[src/rtl/pwm_pkg.sv]
// rtl/pwm_pkg.sv - shared PWM widths, frame period, position type and scheduler states
package pwm_pkg;
    localparam int PWM_WIDTH  = 10;
    localparam int PWM_PERIOD = 1024;

    typedef logic [PWM_WIDTH-1:0] pos_t;

    typedef enum logic [1:0] {
        IDLE,
        RAMP,
        SETTLE
    } state_t;
endpackage

[src/rtl/pwm_frame_timer.sv]
// rtl/pwm_frame_timer.sv - free-running frame counter with a registered end-of-frame tick
module pwm_frame_timer import pwm_pkg::*; #(
    parameter int PERIOD = PWM_PERIOD
) (
    input  logic CLK,
    input  logic reset,
    output logic o_tick
);
    localparam int CW = (PERIOD > 1) ? $clog2(PERIOD) : 1;
    localparam logic [CW-1:0] LAST = CW'(PERIOD - 1);

    logic [CW-1:0] r_count;
    logic          r_tick;
    logic [CW-1:0] w_next;

    assign w_next = (r_count == LAST) ? '0 : r_count + CW'(1);
    assign o_tick = r_tick;

    // Tick is registered from the next count so it is high exactly while the count sits at LAST.
    always_ff @(posedge CLK or posedge reset) begin
        if (reset) begin
            r_count <= '0;
            r_tick  <= 1'b0;
        end else begin
            r_count <= w_next;
            r_tick  <= (w_next == LAST);
        end
    end
endmodule

[src/rtl/pwm_ramp_scheduler.sv]
// rtl/pwm_ramp_scheduler.sv - slews the PWM duty word toward accepted targets once per frame, then holds
module pwm_ramp_scheduler import pwm_pkg::*; #(
    parameter int WIDTH  = PWM_WIDTH,
    parameter int STEP_W = 4,
    parameter int HOLD_W = 8,
    parameter int PERIOD = PWM_PERIOD
) (
    input  logic              CLK,
    input  logic              reset,
    input  logic              i_tgt_valid,
    output logic              o_tgt_ready,
    input  logic [WIDTH-1:0]  i_tgt_pos,
    input  logic [STEP_W-1:0] i_step,
    input  logic [HOLD_W-1:0] i_hold_frames,
    output logic [WIDTH-1:0]  o_position,
    output logic              o_frame_tick,
    output logic              o_busy,
    output logic              o_done
);
    state_t              r_state;
    logic [WIDTH-1:0]    r_pos;
    logic [WIDTH-1:0]    r_tgt;
    logic [STEP_W-1:0]   r_step;
    logic [HOLD_W-1:0]   r_hold;
    logic                r_ready;
    logic                r_busy;
    logic                r_done;

    logic                w_tick;
    logic                w_up;
    logic [WIDTH:0]      w_diff;
    logic [WIDTH:0]      w_step_ext;

    pwm_frame_timer #(.PERIOD(PERIOD)) u_timer (
        .CLK    (CLK),
        .reset  (reset),
        .o_tick (w_tick)
    );

    // Distance is taken one bit wider so the comparison against step never wraps.
    assign w_up       = (r_tgt > r_pos);
    assign w_diff     = w_up ? ({1'b0, r_tgt} - {1'b0, r_pos}) : ({1'b0, r_pos} - {1'b0, r_tgt});
    assign w_step_ext = (WIDTH+1)'(r_step);

    assign o_tgt_ready  = r_ready;
    assign o_position   = r_pos;
    assign o_frame_tick = w_tick;
    assign o_busy       = r_busy;
    assign o_done       = r_done;

    always_ff @(posedge CLK or posedge reset) begin
        if (reset) begin
            r_state <= IDLE;
            r_pos   <= '0;
            r_tgt   <= '0;
            r_step  <= '0;
            r_hold  <= '0;
            r_ready <= 1'b1;
            r_busy  <= 1'b0;
            r_done  <= 1'b0;
        end else begin
            r_done <= 1'b0;
            case (r_state)
                IDLE: begin
                    // Ready re-arms one cycle after done so the two never overlap.
                    r_ready <= 1'b1;
                    if (i_tgt_valid && r_ready) begin
                        r_tgt   <= i_tgt_pos;
                        r_step  <= (i_step == '0) ? STEP_W'(1) : i_step;
                        r_hold  <= i_hold_frames;
                        r_ready <= 1'b0;
                        r_busy  <= 1'b1;
                        r_state <= (i_tgt_pos == r_pos) ? SETTLE : RAMP;
                    end
                end
                RAMP: begin
                    if (w_tick) begin
                        if (w_diff <= w_step_ext) begin
                            r_pos   <= r_tgt;
                            r_state <= SETTLE;
                        end else if (w_up) begin
                            r_pos <= r_pos + WIDTH'(r_step);
                        end else begin
                            r_pos <= r_pos - WIDTH'(r_step);
                        end
                    end
                end
                SETTLE: begin
                    if ((r_hold == '0) || (w_tick && (r_hold == HOLD_W'(1)))) begin
                        r_done  <= 1'b1;
                        r_busy  <= 1'b0;
                        r_state <= IDLE;
                    end else if (w_tick) begin
                        r_hold <= r_hold - HOLD_W'(1);
                    end
                end
                default: r_state <= IDLE;
            endcase
        end
    end
endmodule

[config.mk]
export PLATFORM = ihp-sg13g2
export DESIGN_NAME = pwm_ramp_scheduler
export DESIGN_NICKNAME = d
export VERILOG_FILES = /design/src/rtl/pwm_pkg.sv /design/src/rtl/pwm_frame_timer.sv /design/src/rtl/pwm_ramp_scheduler.sv
export SDC_FILE = /design/constraint.sdc
export NUM_CORES = 1
export LEC_CHECK = 0
export BUFFER_PORTS_ARGS = -buffer_cell sg13g2_buf_2
export CAP_MARGIN = 0
export CELL_PAD_IN_SITES_DETAIL_PLACEMENT = 1
export CELL_PAD_IN_SITES_GLOBAL_PLACEMENT = 1
export CORE_ASPECT_RATIO = 0.8
export CORE_MARGIN = 25
export CORE_UTILIZATION = 40
export CTS_BUF_LIST = sg13g2_buf_8
export DETAILED_ROUTE_END_ITERATION = 7
export PLACE_DENSITY = 0.85
export SLEW_MARGIN = 20
export SYNTH_ARGS = -nofsm -noshare
export SYNTH_HDL_FRONTEND = slang
export SYNTH_SLANG_ARGS = --single-unit
[constraint.sdc]
create_clock -name CLK -period 2.53 [get_ports CLK]
set_clock_uncertainty 0.15 [all_clocks]
set_input_delay 0.1265 -clock CLK [delete_from_list [all_inputs] [get_ports CLK]]
set_output_delay 0.1265 -clock CLK [all_outputs]
set_load 0.02 [all_outputs]
==> results.yml, run 1 <==
run_status:
  outcome: "complete, but fails checks"
  violations: "negative setup slack"
route:
  route.detailed.drc: 0
  via_count: 4047
  firstDrtPassIters: 4
  drt_iter0_drc: 226
  wl_per_cell_um: 28.4
  metal3_length_mm: 7.65
  drt_wl_total_mm: 18.0
  ant_nets: 0
  routed-wl-metal4_um: 543
  via_per_inst: 6.38
  wl_metal2_mm: 9.82
place:
  place_area_um2: 7530
  gp_congestion: 0.534
  dpl.hpwl_mm: 14.2
  port_buffers: 38
power_and_ir_drop:
  leakage_nw: 496
  peakVddDrop_mv: 4.59
  powerDensity_nw_per_um2: 182
synth:
  synth_area_um2: 6990
  yosysTopAreaCell: "dfrbpq_1"
  syn_nets: 525
  ys_seq_area_share_pct: 33.7
  yosysWarnings: 1
  synth_common_cells: "nand2_1 (53), o21ai_1 (49), dfrbpq_1 (48), inv_1 (32), nor2_1 (31)"
  synth_area_leaders: "dfrbpq_1 (34%), o21ai_1 (6.4%), xnor2_1 (5.6%)"
  synth_cell_types: 33
  avgSynthCellArea_um2: 14.0
  syn_inst: 500
  synth_top_area_share_pct: 33.7
  synthFlopType: "dfrbpq_1"
  synth_most_common_cell: "nand2_1"
  ys_seq_elements: 48
global_routing:
  grt_pass1_vias: 4215
  grt_pass1_wl_mm: 28.1
  grt_max_degree: 9
  track_usage_pct: 7.15
  grt_overflow: 0
  antenna_found_initial: 0
clocking:
  cts_sinks: 48
  clockBufferDepth: 2
  cts_buffers: 9
  clk_latency_ns: 0.18
  clk_pin_slew_ns: 0.03
  htreeDepth: 3
  cts_tree: "built"
  root_buffer: "buf_8"
die:
  dieArea_um2: 33300
  core_um2: 16700
  io_pins: 39
  die_y_um: 168
  row_count: 30
  start_util_pct: 41.9
  die_x_um: 198
  taps: 0
sta:
  worstMarginPinSlew_ns: 0.421
  finalHoldViolCount: 0
  fmax_mhz: 373
  layout_setup_ws_ns: -0.152
  post-route-min-period_ns: 2.68
  final.period_utilization_pct: 106
  finalMaxSlewViolations: 0
  drv_fanout: 0
  setup_violations: 11
  rsz0062_at_grt: "true"
  slew_headroom_pct: 83.2
setup_path:
  rr_startpoint: "o_position[1]"
  crit_arrival_ns: 2.58
  cp-start-kind: "flop"
  worstPathRequired_ns: 2.42
  cp-end-kind: "flop"
  r2r_slack_ns: -0.15
  reg2reg_depth: 15
  worst_r2r_endpoint: "o_position[7]"
  path_class: "flop to flop"
  worstPathMaxFanout: 8
final_layout:
  nFillCells: 1256
  antenna_cells: 0
  utilization_pct: 49.5
  area_growth_pct: 18.1
  final_area_um2: 8250
  layout-drive-gt1-share_pct: 13.2
  fin_nets: 654
worst_hold_path:
  min-delay-path-class: "input port to flop"
  hp-start: "i_tgt_pos[3]"
  whs_endpoint: "r_tgt[3]"
  min_path_cells: 3
run:
  drv_cap: 0
-- sequential cells by signal, indices dropped and copies added (netlist names) --
register         count
u_timer.r_count     10
o_position          10
r_step               4
u_timer.o_tick       1
r_tgt               10
o_busy               1
o_tgt_ready          1
o_done               1
r_hold               8
r_state              2
-- routing by layer --
metal	GRT usage, %	part of all wire [%]
Metal2	18.5	54
Metal3	11.0	42
Metal4	0	3.0
Metal5	0	0.13
-- final cells by class --
type                    count  area, um^2  area share, %
clock inverters             7        38.1          0.462
inverters                  32         174           2.11
flip-flops and latches     48        2360           28.6
repair buffers            157        1410           17.1
clock buffers               9         212           2.57
multi-input cells         381        4060           49.2
-- cells by family after synthesis --
logic type             Yosys count  synth area share [%]
multiplexers                    21                  5.45
AND/OR/NAND/NOR                216                  27.8
XOR/XNOR                        36                  7.48
AO/OA/AOI/OAI                  108                  15.9
buffers and inverters           71                  9.66
flip-flops                      48                  33.7
-- cells in the final DEF (no fill, tap or decap) --
cell type       n
a221oi_1       11
or4_1           5
nand4_1        13
or2_1           4
a21o_1          8
buf_1          95
and2_1         13
dfrbpq_1       44
nand2b_2        2
and4_1          2
buf_2          45
nor2_1         30
nand2b_1       19
a21oi_1        20
a21oi_2         2
nor2_2          1
nor4_1          3
mux2_1         21
dfrbpq_2        4
o21ai_1        49
nor2b_1         9
nor2b_2         3
nor3_2          2
buf_4           2
nand2_2         3
nor3_1         14
nor4_2          5
nand2_1        50
and3_1          3
a22oi_1        18
dlygate4sd3_1  10
nand3_1        24
buf_8          14
and4_2          1
xor2_1          9
nand3b_1        7
or3_1           3
xnor2_1        27
inv_1          39
-- worst max path at each step --
stage / depth (start not counted) / from / slack, ns / to
floorplan: 16 / o_position[1] / 0.004 / o_position[5]
global placement: 14 / o_position[0] / -0.08 / o_position[0]
detailed placement: 15 / o_position[0] / -0.13 / o_position[0]
CTS: 15 / o_position[0] / -0.05 / o_position[6]
global route: 16 / o_position[1] / -0.32 / o_position[6]
finish: 15 / o_position[1] / -0.15 / o_position[7]
-- where the power goes --
part           switching (W)  internal (W)
Clock               0.000203      0.000270
Combinational      0.0000224     0.0000224
Sequential       0.000000396      0.000979
-- worst max-delay path: stages (launching register included) --
cell and delay (ns):
dfrbpq_2 0.19, nand2b_2 0.10, a221oi_1 0.21, buf_1 0.13, nor3_2 0.05, a221oi_1 0.20
o21ai_1 0.19, buf_1 0.11, a22oi_1 0.16, xor2_1 0.19, nand2b_1 0.11, and4_1 0.16
and4_2 0.25, buf_8 0.12, mux2_1 0.16, a22oi_1 0.08
-- per-stage QoR --
step | setup slack, ns | total power, W | std cells | TNS, ns | hold WS (ns)
2_1_floorplan | 0.00431 | 0.00100 | 500 | 0 | 0.0721
3_3_place_gp | -0.0783 | 0.00102 | 587 | -0.466 | 0.116
3_5_place_dp | -0.135 | 0.00102 | 587 | -1.02 | 0.127
4_1_cts | -0.0523 | 0.00151 | 630 | -0.275 | 0.00452
5_1_grt | -0.318 | 0.00154 | 634 | -3.18 | 0.00249
6_report | -0.152 | 0.00150 | 634 | -1.26 | 0.00930
-- repair_timing --
action                                 CTS  global route
resized for setup                       12            13
pin swaps                               13            15
hold buffers                             9             1
endpoints found under the hold margin    9             1
setup endpoints to repair               12            12
setup buffers                           18             5
Note: power is estimated with default switching activity, not from simulation.
==> run 2: changes to the inputs <==
- CORE_UTILIZATION: 40 -> 30
- PLACE_DENSITY: 0.85 -> 0.67
- SYNTH_HIERARCHICAL: default -> 1
- clock period: 2.53 -> 3.2 ns (I/O delays scaled with it)
==> results.yml, run 2 <==
setup_path:
  cp-end-kind: "flop"
  cp_cell_sequence: "buf_1 -> nor2b_1 -> o21ai_1 -> a21oi_1 -> nand3_1 -> buf_2 -> a221oi_1 -> nor2_1 -> a221oi_1 -> buf_1 -> buf_1 -> nand4_1 -> a21o_1 -> a22oi_1 -> nand3b_1"
  cp-start-kind: "flop"
  worstPathMaxFanout: 8
  worst_r2r_endpoint: "o_position[7]"
  r2r_slack_ns: 0.20
  critPathSlowestCell: "nand3_1"
  path_class: "flop to flop"
  critPathTopFamily: "compound AO/OA/AOI/OAI gates"
  rr_startpoint: "r_tgt[6]"
  cp_common_cell: "buf_1"
  startpoint: "r_tgt[6]"
  reg2reg_depth: 15
  crit_arrival_ns: 2.90
  timing.critical_path.slowest_cell_delay_ns: 0.26
  worstPathRequired_ns: 3.10
  cp.buffers_inverters: 4
synth:
  synth_most_common_cell: "dfrbpq_1"
  synth_area_um2: 7440
  ys_seq_elements: 48
  synth_cell_types: 35
  ys_seq_area_share_pct: 31.6
  synth_top_area_share_pct: 31.6
  yosysWarnings: 4
  yosysTopAreaCell: "dfrbpq_1"
  synth_common_cells: "dfrbpq_1 (48), nor2_1 (43), a21oi_1 (42), o21ai_1 (41), nand2_1 (40)"
  synth_area_leaders: "dfrbpq_1 (32%), a21oi_1 (5.1%), o21ai_1 (5.0%)"
  avgSynthCellArea_um2: 13.5
  syn_nets: 576
  synthFlopType: "dfrbpq_1"
  syn_inst: 551
worst_hold_path:
  min_path_cells: 3
  hp-start: "i_hold_frames[0]"
  min-delay-path-class: "input port to flop"
  whs_endpoint: "r_hold[0]"
sta:
  layout_setup_ws_ns: 0.201
  drv_fanout: 0
  post-route-min-period_ns: 3.00
  setup_violations: 0
  slew_headroom_pct: 82.3
  rsz0062_at_grt: "false"
  finalMaxSlewViolations: 0
  fin_tns_setup_ns: 0
  finalHoldViolCount: 0
  final.period_utilization_pct: 93.7
  fmax_mhz: 333
  worstMarginPinSlew_ns: 0.444
clocking:
  postCtsHoldBufs: 0
  clk_pin_slew_ns: 0.03
  root_buffer: "buf_8"
  clockBufferDepth: 2
  cts_buffers: 9
  cts_tree: "built"
  cts_sinks: 48
  cts_resized: 0
  htreeDepth: 3
  clk_latency_ns: 0.17
die:
  die_y_um: 191
  die_x_um: 226
  io_pins: 39
  row_count: 36
  start_util_pct: 31.2
  dieArea_um2: 43100
  core_um2: 23800
  taps: 0
route:
  drt_wl_total_mm: 18.2
  firstDrtPassIters: 4
  route.detailed.drc: 0
  via_count: 4119
  wl_per_cell_um: 30.2
  ant_nets: 0
  via_per_inst: 6.84
  drt_iter0_drc: 135
power_and_ir_drop:
  peakVddDrop_mv: 6.00
  powerDensity_nw_per_um2: 322
  leakage_nw: 971
final_layout:
  area_growth_pct: 5.59
  layout-drive-gt1-share_pct: 9.14
  fin_nets: 629
  layout_common_cells: "buf_1 (50), dfrbpq_1 (48), nor2_1 (43)"
  layout_commonest_cell: "buf_1"
  antenna_cells: 0
global_routing:
  antenna_found_initial: 0
  track_usage_pct: 5.64
  grt_max_degree: 9
  grt_pass1_wl_mm: 28.9
  grt_pass1_vias: 4315
  grt_overflow: 0
run_status:
  outcome: "finished, final reports clean"
place:
  place_ws_ns: 0.206
  dpl.hpwl_mm: 14.8
  gp_congestion: 0.495
  port_buffers: 38
run:
  drv_cap: 0
-- run 2: cell types whose count changed after synthesis, sizes merged, moves of 9 or more --
| cell | change |
|---|---|
| a21oi | +20 |
| nor2 | +13 |
| nand2 | -12 |
| nand4 | +11 |
| nor3 | +10 |
| buf | +9 |
-- run 2: routing by layer --
| metal | track usage, % | wire length [um] |
|---|---|---|
| Metal4 | 0 | 189 |
| Metal2 | 13.1 | 9200 |
| Metal3 | 9.79 | 8770 |
| Metal5 | 0 | 0 |
-- run 2: cells by family after synthesis --
family                    share of synthesized area [%]
and+or+nand+nor                                    31.5
AOI/OAI and AO/OA                                  17.6
buffers and inverters                              8.78
DFF                                                31.6
xor gates and xnor gates                           6.83
muxes                                              3.66
-- run 2: final cells by class --
class,instances,area [um^2]
clock buffers,9,212
inverters,24,131
repair buffers,90,726
multi-input cells,431,4430
flip-flops and latches,48,2350
fillers,1795,16000
-- run 2: power by group --
group          switching, W  internal (W)
Clock              0.000156      0.000207
Combinational      0.000628      0.000399
Sequential         0.000129       0.00101
-- run 2: what timing repair did --
item,4_1_cts,5_1_grt
setup endpoints to repair,0,11
endpoints found under the hold margin,0,0
setup buffers,0,4
-- run 2: how the worst max path moves through the flow --
stage                     to  slack [ns]  cells past startpoint
2_1_floorplan  o_position[5]        0.82                     16
3_3_place_gp   o_position[2]        0.31                     13
3_5_place_dp   o_position[2]        0.21                     12
4_1_cts        o_position[2]        0.17                     13
5_1_grt        o_position[7]        0.02                     14
6_report       o_position[7]        0.20                     15
-- run 2: worst register-to-register path: stages (launching register included) --
cell and delay [ns]:
dfrbpq_1 0.24, buf_1 0.14, nor2b_1 0.15, o21ai_1 0.18, a21oi_1 0.18, nand3_1 0.26, buf_2 0.20, a221oi_1 0.23
nor2_1 0.13, a221oi_1 0.17, buf_1 0.17, buf_1 0.19, nand4_1 0.17, a21o_1 0.16, a22oi_1 0.07, nand3b_1 0.09
-- run 2: per-stage QoR --
step	power, W	cell area [um^2]	hold WS, ns	cells	utilization, %
floorplan	0.00192	7440	0.106	551	-
global placement	0.00211	7610	0.117	589	31.9
detailed placement	0.00214	7610	0.121	589	31.9
CTS	0.00251	7820	0.00141	598	32.8
global route	0.00268	7850	0.00483	602	32.9
finish	0.00253	7850	0.00887	602	32.9
